File: config.mk
export PLATFORM = asap7
export DESIGN_NAME = seq_pattern_detector_flat
export DESIGN_NICKNAME = d
export VERILOG_FILES = /design/src/rtl/seq_pattern_detector_if.sv /design/src/rtl/seq_pattern_detector.sv /design/src/flat_wrapper.sv
export SDC_FILE = /design/constraint.sdc
export NUM_CORES = 1
export LEC_CHECK = 0
export BUFFER_PORTS_ARGS = -buffer_cell BUFx2_ASAP7_75t_R
export CORE_UTILIZATION = 60
export CORNER = TC
export DETAILED_ROUTE_END_ITERATION = 10
export PLACE_DENSITY = 0.92
export SLEW_MARGIN = 20
export SYNTH_ARGS = -nofsm -noshare
export SYNTH_HDL_FRONTEND = slang
export SYNTH_SLANG_ARGS = --single-unit
File: constraint.sdc
# times in ps, capacitances in fF
create_clock -name clock -period 570 [get_ports clock]
set_clock_uncertainty 20 [all_clocks]
set_input_delay 85.5 -clock clock [delete_from_list [all_inputs] [get_ports clock]]
set_output_delay 85.5 -clock clock [all_outputs]
set_load 2 [all_outputs]
File: src/rtl/seq_pattern_detector_if.sv
// Configuration and serial-stream bundle for seq_pattern_detector.
// The master drives the stream and configuration. The slave (the detector) returns the match outputs.
interface seq_pattern_detector_if #(
    parameter int PAT_LEN = 3,
    parameter int CNT_W   = 8
);
    logic               cfg_load;
    logic [PAT_LEN-1:0] cfg_pattern;
    logic               cfg_overlap;
    logic               count_clr;
    logic               in_valid;
    logic               in;
    logic               out;
    logic [CNT_W-1:0]   match_count;
    logic               armed;

    modport master (
        output cfg_load, cfg_pattern, cfg_overlap, count_clr, in_valid, in,
        input  out, match_count, armed
    );

    modport slave (
        input  cfg_load, cfg_pattern, cfg_overlap, count_clr, in_valid, in,
        output out, match_count, armed
    );
endinterface

File: src/rtl/seq_pattern_detector.sv
// Serial pattern detector with a loadable pattern and a selectable overlap mode.
// It produces a registered match pulse and keeps a saturating match counter.
module seq_pattern_detector #(
    parameter int PAT_LEN = 3,
    parameter int CNT_W   = 8
) (
    input  logic                 clock,
    input  logic                 reset,
    seq_pattern_detector_if.slave bus
);
    localparam int FW = $clog2(PAT_LEN + 1);
    localparam logic [FW-1:0]    FILL_FULL = FW'(PAT_LEN);
    localparam logic [CNT_W-1:0] CNT_MAX   = {CNT_W{1'b1}};

    typedef enum logic {UNPROG = 1'b0, RUN = 1'b1} state_t;

    state_t             state_reg, state_next;
    logic [PAT_LEN-1:0] pattern_reg, hist_reg, hist_shift;
    logic               overlap_reg, out_reg, armed_comb;
    logic [FW-1:0]      fill_reg, fill_inc;
    logic [CNT_W-1:0]   count_reg;
    logic               shift_en, match;

    always_ff @(posedge clock or negedge reset) begin
        if (!reset) state_reg <= UNPROG;
        else        state_reg <= state_next;
    end

    always_comb begin
        state_next = state_reg;
        if (bus.cfg_load) state_next = RUN;
    end

    always_comb begin
        armed_comb = (state_reg == RUN);
    end

    // A load edge takes priority over any valid bit presented on the same edge.
    always_comb begin
        shift_en   = armed_comb && bus.in_valid && !bus.cfg_load;
        hist_shift = {hist_reg[PAT_LEN-2:0], bus.in};
        fill_inc   = (fill_reg == FILL_FULL) ? FILL_FULL : fill_reg + 1'b1;
        match      = shift_en && (fill_inc == FILL_FULL) && (hist_shift == pattern_reg);
    end

    always_ff @(posedge clock or negedge reset) begin
        if (!reset) begin
            pattern_reg <= '0;
            overlap_reg <= 1'b0;
            hist_reg    <= '0;
            fill_reg    <= '0;
            out_reg     <= 1'b0;
        end else if (bus.cfg_load) begin
            pattern_reg <= bus.cfg_pattern;
            overlap_reg <= bus.cfg_overlap;
            hist_reg    <= '0;
            fill_reg    <= '0;
            out_reg     <= 1'b0;
        end else if (shift_en) begin
            hist_reg <= hist_shift;
            // Non-overlapping mode restarts the fill so the next match needs fresh bits.
            fill_reg <= (match && !overlap_reg) ? '0 : fill_inc;
            out_reg  <= match;
        end else begin
            out_reg <= 1'b0;
        end
    end

    always_ff @(posedge clock or negedge reset) begin
        if (!reset)                            count_reg <= '0;
        else if (bus.count_clr)                count_reg <= '0;
        else if (match && count_reg != CNT_MAX) count_reg <= count_reg + 1'b1;
    end

    assign bus.out         = out_reg;
    assign bus.match_count = count_reg;
    assign bus.armed       = armed_comb;
endmodule
File: src/flat_wrapper.sv
// flat-port wrapper written by rule: the top's interface ports become plain ports
module seq_pattern_detector_flat 
#(
    parameter int PAT_LEN = 3,
    parameter int CNT_W   = 8
)
  (clock, reset, bus_cfg_load, bus_cfg_pattern, bus_cfg_overlap, bus_count_clr, bus_in_valid, bus_in, bus_out, bus_match_count, bus_armed);
  seq_pattern_detector_if #(.PAT_LEN(PAT_LEN), .CNT_W(CNT_W)) bus_i ();
  input  logic clock;
  input  logic reset;
  input wire logic [$bits(bus_i.cfg_load)-1:0] bus_cfg_load;
  input wire logic [$bits(bus_i.cfg_pattern)-1:0] bus_cfg_pattern;
  input wire logic [$bits(bus_i.cfg_overlap)-1:0] bus_cfg_overlap;
  input wire logic [$bits(bus_i.count_clr)-1:0] bus_count_clr;
  input wire logic [$bits(bus_i.in_valid)-1:0] bus_in_valid;
  input wire logic [$bits(bus_i.in)-1:0] bus_in;
  output wire logic [$bits(bus_i.out)-1:0] bus_out;
  output wire logic [$bits(bus_i.match_count)-1:0] bus_match_count;
  output wire logic [$bits(bus_i.armed)-1:0] bus_armed;
  assign bus_i.cfg_load = bus_cfg_load;
  assign bus_i.cfg_pattern = bus_cfg_pattern;
  assign bus_i.cfg_overlap = bus_cfg_overlap;
  assign bus_i.count_clr = bus_count_clr;
  assign bus_i.in_valid = bus_in_valid;
  assign bus_i.in = bus_in;
  assign bus_out = bus_i.out;
  assign bus_match_count = bus_i.match_count;
  assign bus_armed = bus_i.armed;
  seq_pattern_detector #(.PAT_LEN(PAT_LEN), .CNT_W(CNT_W)) u_core (.clock(clock), .reset(reset), .bus(bus_i));
endmodule
==> results of run 1 <==
layer usage:
metal  track usage  vias up  share of wire
M1               -      417              -
M2          0.1721      607           0.36
M3          0.1333      104           0.48
M4         0.01836       19           0.11
M5         0.02474        0          0.037
M6               0        0              0
M7               0        -              0
power by group:
part / switching, mW / internal (mW) / leakage [nW] / total, mW
clock: 0.0104 / 0.00550 / 0.205 / 0.0159
combinational: 0.00654 / 0.00408 / 8.69 / 0.0106
sequential: 0.00111 / 0.0250 / 2.77 / 0.0261
layout make-up:
type                       count  area (sq um)  area share
multi-input combinational     63         7.275      0.3957
timing repair buffer          19         1.385     0.07534
sequential                    18         6.823      0.3711
tap                           36         1.050     0.05710
clock buffer                   3        0.2187     0.01190
tie                           18        0.7873     0.04282
inverter                      18        0.8456     0.04600
kinds of logic (layout without fill, tap and decap cells):
family,after synthesis,after routing,share of synthesized area
XOR/XNOR,3,3,0.03229
AND/OR/NAND/NOR,37,37,0.2479
AO/OA/AOI/OAI,23,23,0.1937
other,1,18,0.002849
flip-flops,18,18,0.4444
buffers and inverters,21,40,0.07882
how the worst min path moves through the flow:
| stage | startpoint | end | slack, ps | depth (start not counted) |
|---|---|---|---|---|
| floorplan | u_core.bus.armed | u_core.bus.armed | 42 | 1 |
| global placement | u_core.bus.armed | u_core.bus.armed | 45 | 1 |
| detailed placement | u_core.bus.armed | u_core.bus.armed | 46 | 1 |
| CTS | reset | u_core.bus.out | 25 | 1 |
| global route | reset | u_core.fill_reg[0] | 25 | 1 |
| finish | reset | u_core.bus.out | 24 | 1 |
synthesized netlist by cell type:
cell / count
TIEHIx1: 1
OA31x2: 1
AO31x2: 2
OR4x1: 5
BUFx2: 1
AO32x2: 1
AO32x1: 1
AO21x2: 3
AND3x1: 2
XOR2x2: 2
INVx4: 1
NOR2x1: 9
XNOR2x1: 1
NAND3x1: 1
OR4x2: 1
AOI21x1: 1
OR3x1: 3
AOI211x1: 2
DFFASRHQNx1: 18
BUFx6f: 2
INVx1: 16
AND2x4: 1
OA21x2: 3
OR5x1: 1
AO21x1: 4
NOR3x1: 2
AND4x1: 2
OR3x2: 1
OR2x2: 1
AND5x1: 4
AO22x1: 2
AND2x2: 1
OA211x2: 3
NAND2x1: 3
INVx2: 1
per-stage QoR:
stage | hold WS (ps) | instance area (sq um) | worst slack, ps | util
floorplan | 42.34 | 16.10 | 304.8 | -
global placement | 44.67 | 18.17 | 269.1 | 0.7443
detailed placement | 46.30 | 18.17 | 265.3 | 0.7443
CTS | 24.92 | 18.39 | 285.1 | 0.7533
global route | 24.54 | 18.39 | 278.7 | 0.7533
finish | 24.09 | 18.39 | 283.7 | 0.7533
worst max-delay path, delay by kind of cell, from the launching register on:
kind	cells	cell delay [ps]
buf+inv	2	52
flops	1	84
==> qor.txt, run 1 <==
Setup Fix Bufs, Post-CTS = 0
most frequent cells in the layout = BUFx2 (22), DFFASRHQNx1 (18), TIEHIx1 (18), INVx1 (16), NOR2x1 (9)
Synth top area share = 0.4444
Area Growth Syn to Fin = 19.75%
core area = 24.41 sq um
Worst setup endpoint = bus_match_count[0]
critical path peak fanout = 6
flops & latches, synth = 18
later-pin clock latency in the skew report = 44 ps
crit-path max cell delay = 84 ps
placed cells = 172
clk root buf = BUFx2
Final Setup Violations = 0
fillers = 118
ranking of synthesized cells by area = DFFASRHQNx1 (44%), NOR2x1 (5.1%), INVx1 (4.6%)
DR WL M4 = 31 microns
Max-slew headroom = 0.7414
Power Density = 2866 nW/um^2
leak pwr = 11.66 nW
worst flop-to-flop path startpoint = u_core.fill_reg[1]
Final Hold Fails = 0
Post-Syn Area = 15.35 sq um
R2R Path End = u_core.bus.match_count[1]
Vias = 1147
DR iter-0 viols = 26
Mean Syn Cell Area = 0.1491 sq um
gr usage total = 0.07072
routed length per placed instance = 1.549 microns
CP endpoint kind = primary output
Hold Path Class = input port to asynchronous set/reset pin
Final min period = 286.3 ps
status = completed
Clock Path Buffers = 2
Unique masters post-synth = 35
DR WL M3 = 131 microns
f_max = 3493 MHz
crit-path cells = INVx1 > BUFx2
clock tree sinks = 18
Nets = 151
CP Class = register to primary output
number of flip-flops under the largest register name = 8
worst r2r path cells = 4
most common cell after layout, fill and taps aside = BUFx2
drt first pass iters = 2
cts-stage hold buffer count = 0
DR DRC count = 0
fin crit share = 0.5022
Slew Limit Fails = 0
VDD IR max = 1.523 mV
H-tree Lvls = 1
number of global-route vias before repair = 1049
area leader, netlist = DFFASRHQNx1
largest net degree at the start of global routing = 19
CTS resizes = 0
routability cong. = 0.5114
Die ar. = 49.82 sq um
num ports = 20
Die H = 7.058 microns
Total Power = 52.69 uW
M2 WL = 98 microns
Tightest Pin Transition = 82.74 ps
layout cell share with drive strength beyond 1 = 0.3165
Layout Cells excl Fill = 175
CTS tree = built
max-cap violations = 0
aggregate routed wire length = 271 microns
CP max-delay cell = DFFASRHQNx1
drt via density = 6.554
RSZ-0062 raised after global routing = false
Antenna Cells = 0
CP startpoint = u_core.bus.match_count[0]
CP startpoint kind = register
IO buf count = 19
Site Rows = 18
Final HPWL DP = 212.6 microns
clk slew on worst S/H paths = 29 ps
worst reg2reg setup slack = 301 ps
Ys Warns = 1
TNS Setup = 0 ps
post-route ant nets = 0
CTS buffer count = 3
Data required, critical path = 465 ps
post-synthesis sequential area ratio = 0.4444
first-pass GRT wire length = 467 microns
worst path arrival time = 181 ps
remaining global-route overflow = 0
Die Span X = 7.058 microns
initial core utilization = 0.6290
Syn Inst Count = 103
Note: power is estimated with default switching activity, not from simulation.
==> inputs of run 2 (changes only) <==
ABC_AREA = 1   (was unset)
CORE_UTILIZATION = 51   (was 60)
PLACE_DENSITY = 0.84   (was 0.92)
clock period = 241 ps   (was 570 ps; I/O delays follow)
==> run 2 against run 1 <==
Critical path depth rose by 4. Routed wire length rose by 31%. Worst hold slack got worse by 20 ps. Register-to-register slack got worse by 310 ps. Count of clock-buffer cells in the layout rose by 1. Critical path type is now register to register. Worst setup slack got worse by 290 ps. The run now ends with negative setup slack unresolved. Critical endpoint is now u_core.bus.match_count[5]. Combinational power rose to 4.5 times the previous value. Cell count rose by 38%. Design area rose by 31%. Largest power group unchanged.
==> qor.txt, run 2 <==
post-route ant nets = 0 (unchanged)
leak pwr = 19.37 nW (+66%)
Vias = 1339 (+17%)
aggregate routed wire length = 354 microns (+31%)
sequential share of power = 0.380 (-0.116)
first-pass GRT wire length = 530 microns (+13%)
CP Class = register to register
Clk pwr share = 0.333 (+0.030)
Psw = 56.44 uW (+210%)
Final HPWL DP = 246 microns (+16%)
placed cells = 211 (+23%)
CTS buffer count = 3 (unchanged)
Final Setup Violations = 7 (+7)
remaining global-route overflow = 0 (unchanged)
DR iter-0 viols = 21 (-19%)
Hold Path Class = input port to asynchronous set/reset pin
IO buf count = 19 (unchanged)
Final Hold Fails = 0 (unchanged)
Synth top area share = 0.4201 (-0.02434)
post-synthesis sequential area ratio = 0.4201 (-0.02434)
flops & latches, synth = 18 (unchanged)
synth cell count leaders = DFFASRHQNx1 (18), INVx1 (18), NOR2x1 (17)
drt first pass iters = 2 (unchanged)
Max-slew headroom = 0.7529 (+0.01146)
routability cong. = 0.4730 (-7.5%)
max-cap violations = 0 (unchanged)
largest family of logic cells by synthesized area = simple AND/OR/NAND/NOR gates
FFs w/ async S/R, synth = 1.000 (unchanged)
Total Power = 166.7 uW (+220%)
H-tree Lvls = 1 (unchanged)
pre-CTS WS = -5.365 ps (-270.7 ps)
Slew Limit Fails = 0 (unchanged)
DR WL M4 = 36 microns (+16%)
Post-Syn Area = 16.24 sq um (+5.8%)
simple-gate share of the synthesized area = 0.2783 (+0.03041)
layout cell share with drive strength beyond 1 = 0.4455 (+0.1290)
post-synthesis adder-cell area fraction = 0 (unchanged)
clk slew on worst S/H paths = 33 ps (+4 ps)
clock tree sinks = 18 (unchanged)
Mean Syn Cell Area = 0.1388 sq um (-6.9%)
critical path peak fanout = 4 (-2)
Final WS setup = -8.958 ps (-292.7 ps)
Clock Path Buffers = 2 (unchanged)
routed length per placed instance = 1.463 microns (-5.5%)
worst path arrival time = 259 ps (+78 ps)
most used flip-flop cell after synthesis = DFFASRHQNx1
Syn Inst Count = 117 (+14%)
Die H = 7.643 microns (+8.3%)
failing checks = negative setup slack
Data required, critical path = 250 ps (-214 ps)
sw frac = 0.3386 (-0.004927)
Die Span X = 7.643 microns (+8.3%)
Ys Warns = 1 (unchanged)
status = complete, but fails checks
M2 WL = 113 microns (+15%)
RSZ-0062 raised after global routing = true
CP endpoint kind = register
DR WL M3 = 187 microns (+43%)
core area = 30.33 sq um (+24%)
Site Rows = 20 (+2)
number of global-route vias before repair = 1213 (+16%)
Die ar. = 58.42 sq um (+17%)
gr usage total = 0.07134 (+0.0006227)
Internal = 110.2 uW (+220%)
most frequent cells in the layout = BUFx3 (35), BUFx2 (34), DFFASRHQNx1 (18), TIEHIx1 (18), NOR2x1 (17)
Area Growth Syn to Fin = 48.47%
Layout Cells excl Fill = 242 (+38%)
Unique masters post-synth = 24 (-31%)
Power Density = 6912 nW/um^2 (+140%)
fin crit share = 1.037
most common cell after layout, fill and taps aside = BUFx3
compound-cell area share of the yosys netlist = 0.1858 (-0.007915)
Nets = 213 (+41%)
initial core utilization = 0.5356 (-0.09346)
largest net degree at the start of global routing = 19 (unchanged)
xor and xnor area share after synthesis = 0.03950 (+0.007209)
Tightest Pin Transition = 79.07 ps (-3.668 ps)
area leader, netlist = DFFASRHQNx1
f_max = 4001 MHz
Comb pwr share = 0.286 (+0.084)
clk root buf = BUFx2
ranking of synthesized cells by area = DFFASRHQNx1 (42%), NOR2x1 (9.2%), NAND2x1 (8.1%)
later-pin clock latency in the skew report = 47 ps (+3 ps)
drt via density = 5.533 (-16%)
Final min period = 250.0 ps
CP startpoint kind = register
max layer used = M5
DR DRC count = 0 (unchanged)
VDD IR max = 6.498 mV (+330%)
Antenna Cells = 0 (unchanged)
number of flip-flops under the largest register name = 8 (unchanged)
num ports = 20 (unchanged)
CTS tree = built
Final Util = 0.7952 (+0.04191)
[run 2: power groups by stage]
stage	Combinational, mW	Sequential (mW)	Clock (mW)
after CTS	0.0419	0.0634	0.0561
after global placement	0.0382	0.0652	0
after floorplan	0.0258	0.0657	0
after detailed placement	0.0388	0.0654	0
after global routing	0.0493	0.0635	0.0591
final	0.0478	0.0634	0.0556
[run 2: per-layer routing]
metal  GRT usage  vias to the layer above
M1             -                      513
M2        0.1537                      700
M3        0.1424                      105
M4       0.02049                       21
M5       0.03391                        0
M6             0                        0
M7             0                        -
[run 2: layout make-up]
class	instances	area, sq um
Tap cell	40	1.166
Sequential cell	18	6.823
Inverter	21	1.050
Tie cell	18	0.7873
Clock buffer	4	0.3937
Timing Repair Buffer	66	5.322
Multi-Input combinational cell	75	8.573
Fill cell	128	6.211
[run 2: logic make-up (layout without fill, tap and decap cells)]
| logic type | count (synthesis) | count (layout) |
|---|---|---|
| AO/OA/AOI/OAI | 27 | 27 |
| other | 1 | 18 |
| buffers and inverters | 23 | 91 |
| AND/OR/NAND/NOR | 44 | 44 |
| XOR/XNOR | 4 | 4 |
| flip-flops | 18 | 18 |
[run 2: timing repair]
action,CTS,global route
hold buffers,9,5
gates resized for setup,4,2
pin swaps,7,7
setup endpoints to repair,11,14
hold endpoints to repair,26,5
setup buffers,5,8
[run 2: critical path, cell delays in order, from the launching register on]
cell         delay [ps]
DFFASRHQNx1          68
XNOR2x2              46
NAND3x2              21
NOR2x2               17
AOI21x1              28
INVx1                18
AOI21x1              15
[run 2: path summary, 6_finish.rpt]
path                       cells past startpoint                   endpoint  slack, ps               start
max                                            6  u_core.bus.match_count[5]         -9  u_core.hist_reg[1]
min                                            3  u_core.bus.match_count[7]          4               reset
max reg2reg                                    6  u_core.bus.match_count[5]         -9  u_core.hist_reg[1]
min reg2reg                                    2         u_core.fill_reg[1]         50  u_core.fill_reg[1]
max in group asynchronous                      3           u_core.bus.armed        174               reset
min in group clock                             3  u_core.bus.match_count[4]          5       bus_count_clr
[run 2: metrics by stage]
step | instance area (sq um) | TNS (ps) | hold slack, ps
after CTS | 23.02 | -22.31 | 0.4323
after global routing | 24.12 | -90.14 | 1.559
after global placement | 21.48 | 0 | 29.02
after floorplan | 17.39 | -26.97 | -5.013
final | 24.12 | -29.59 | 3.786
after detailed placement | 21.48 | -15.88 | 29.39
==> inputs of run 3 (changes only) <==
==> constraint.sdc (replaced) <==
# times in ps, capacitances in fF
create_clock -name clock -period 241 [get_ports clock]
set_clock_uncertainty 20 [all_clocks]
set_input_delay 48.2 -clock clock [delete_from_list [all_inputs] [get_ports clock]]
set_output_delay 48.2 -clock clock [all_outputs]
set_load 2 [all_outputs]
==> run 3 against run 2 <==
The flow still finishes with violations (negative setup slack). Sequential power is essentially flat. First-iteration DRC count is the same. Power fell by 0.20%. Largest cell class unchanged. Sequential share of layout area decreased by 1.0 points. Routed wire length up 6.5%. Cell count increased by 0.83%. Worst setup slack worse by 2.7 ps. Non-clock buffer count up 2.
==> qor.txt, run 3 (same netlist as run 2, synthesis figures left out) <==
CTS tree = built
Max-slew headroom = 0.7569 (+0.004035)
clock tree sinks = 18 (unchanged)
max-cap violations = 0 (unchanged)
RSZ-0062 raised after global routing = true
leak pwr = 22.61 nW (+17%)
TNS Setup = -62.73 ps (-33.14 ps)
layout cell share with drive strength beyond 1 = 0.4657 (+0.02014)
number of flip-flops under the largest register name = 8 (unchanged)
layer with the highest usage = M3
worst path arrival time = 262 ps (+3 ps)
clk root buf = BUFx2
worst flop-to-flop path startpoint = u_core.hist_reg[1]
aggregate routed wire length = 377 microns (+6.5%)
most used cell along the critical path = NAND2x1
Area Growth Syn to Fin = 54.04%
Final Setup Violations = 9 (+2)
Hold EP = u_core.bus.match_count[7]
WHS = 10.70 ps (+6.916 ps)
CP endpoint kind = register
Site Rows = 20 (unchanged)
drt via density = 5.504 (-0.52%)
routed length per placed instance = 1.545 microns (+5.6%)
remaining global-route overflow = 0 (unchanged)
largest net degree at the start of global routing = 19 (unchanged)
failing checks = negative setup slack
gr usage total = 0.07143 (+0.00008847)
Clock Path Buffers = 2 (unchanged)
Power Density = 6649 nW/um^2 (-3.8%)
fillers = 123 (-3.9%)
DR iter-0 viols = 21 (unchanged)
Multi-input gate area = 8.573 sq um (unchanged)
core area = 30.33 sq um (unchanged)
worst reg2reg setup slack = -12 ps (-3 ps)
placed cells = 213 (+0.95%)
CP startpoint kind = register
R2R Path End = u_core.bus.match_count[2]
Hold Path Class = input port to register
sequential cell area = 6.823 sq um (unchanged)
worst r2r path cells = 6 (unchanged)
Antenna Cells = 0 (unchanged)
Final Hold Fails = 0 (unchanged)
clk slew on worst S/H paths = 31 ps (-2 ps)
crit-path max cell delay = 68 ps (about the same)
later-pin clock latency in the skew report = 47 ps (about the same)
initial core utilization = 0.5356 (unchanged)
num ports = 20 (unchanged)
Final HPWL DP = 251.3 microns (+2.2%)
number of global-route vias before repair = 1265 (+4.3%)
GR Util M3 = 0.1505 (+0.008091)
crit-path cells = XNOR2x2 > NAND3x2 > NOR2x2 > AOI21x1 > NAND2x1 > NAND2x1
fin crit share = 1.048 (+0.01123)
Vias = 1343 (+0.30%)
hold path depth = 2
Data required, critical path = 251 ps (about the same)
Slew Limit Fails = 0 (unchanged)
pre-CTS WS = -6.272 ps (-0.9069 ps)
most common cell after layout, fill and taps aside = BUFx3
DR DRC count = 0 (unchanged)
CP max-delay cell = DFFASRHQNx1
Die Span X = 7.643 microns (unchanged)
f_max = 3958 MHz (-1.1%)
post-route ant nets = 0 (unchanged)
global-route M2 utilization = 0.1494 (-0.004298)
critical path peak fanout = 4 (unchanged)
Layout Cells excl Fill = 244 (+0.83%)
most frequent cells in the layout = BUFx3 (40), BUFx2 (23), DFFASRHQNx1 (18), TIEHIx1 (18), NOR2x1 (17)
VDD IR max = 6.426 mV (-1.1%)
CTS buffer count = 3 (unchanged)
Nets = 215 (+0.94%)
Final WS setup = -11.66 ps (-2.706 ps)
Tightest Pin Transition = 77.78 ps (-1.291 ps)
GR Util M4 = 0.01979 (-0.0007067)
Final min period = 252.7 ps (+2.706 ps)
status = complete, but fails checks
IO buf count = 19 (unchanged)
routability cong. = 0.4869 (+2.9%)
H-tree Lvls = 1 (unchanged)
first-pass GRT wire length = 543 microns (+2.5%)
CP Class = register to register
beginning of the worst hold path = bus_count_clr
drt first pass iters = 2 (unchanged)
Die ar. = 58.42 sq um (unchanged)
Die H = 7.643 microns (unchanged)
[run 3: cell count changes in the layout (fill, tap and decap cells not counted), sizes merged]
cell  before  now
BUF       70   72
[run 3: how the worst max path moves through the flow]
stage | start | slack (ps) | endpoint
detailed placement | u_core.pattern_reg[1] | -6 | u_core.bus.match_count[5]
floorplan | u_core.bus.armed | -8 | u_core.bus.match_count[5]
global route | u_core.hist_reg[1] | -20 | u_core.bus.match_count[2]
finish | u_core.hist_reg[1] | -12 | u_core.bus.match_count[2]
CTS | u_core.bus.match_count[5] | -9 | u_core.bus.match_count[2]
global placement | u_core.pattern_reg[1] | -2 | u_core.bus.match_count[5]
[run 3: through the flow]
stage          cell area (sq um)  power, mW    util
2_1_floorplan              17.39    0.09158       -
3_3_place_gp               21.71     0.1040  0.7159
3_5_place_dp               21.71     0.1049  0.7159
4_1_cts                    23.53     0.1626  0.7760
5_1_grt                    25.02     0.1723  0.8250
6_report                   25.02     0.1664  0.8250
[run 3: layer usage]
metal	vias up	routed length, microns
M1	518	-
M2	716	121
M3	87	206
M4	22	35
M5	0	13
M6	0	0
M7	-	0
[run 3: layout make-up]
type                       instances  share of cell area
clock buffer                       4             0.01573
inverter                          21             0.04604
tap                               40             0.04662
sequential                        18              0.2727
multi-input combinational         75              0.3427
timing repair buffer              68              0.2448
tie                               18             0.03147
[run 3: report_power, final]
group	leakage [nW]	total [mW]	switching [mW]	internal (mW)
sequential	2.80	0.0634	0.00261	0.0608
clock	0.443	0.0552	0.0285	0.0267
combinational	19.4	0.0477	0.0250	0.0227
total	22.6	0.166	0.0561	0.110
[run 3: what timing repair did]
action                                  CTS  global route
endpoints found under the hold margin    23             3
hold buffers                              6             1
resized for setup                        14            12
endpoints found under the setup margin   12            16
setup buffers                             8            12
pin swaps                                11             5
[run 3: worst max-delay path: cells and delay by family (launching register included)]
family | cells | cell delay [ps]
simple gates | 4 | 72
flops | 1 | 68
xor+xnor | 1 | 47
compound gates | 1 | 28
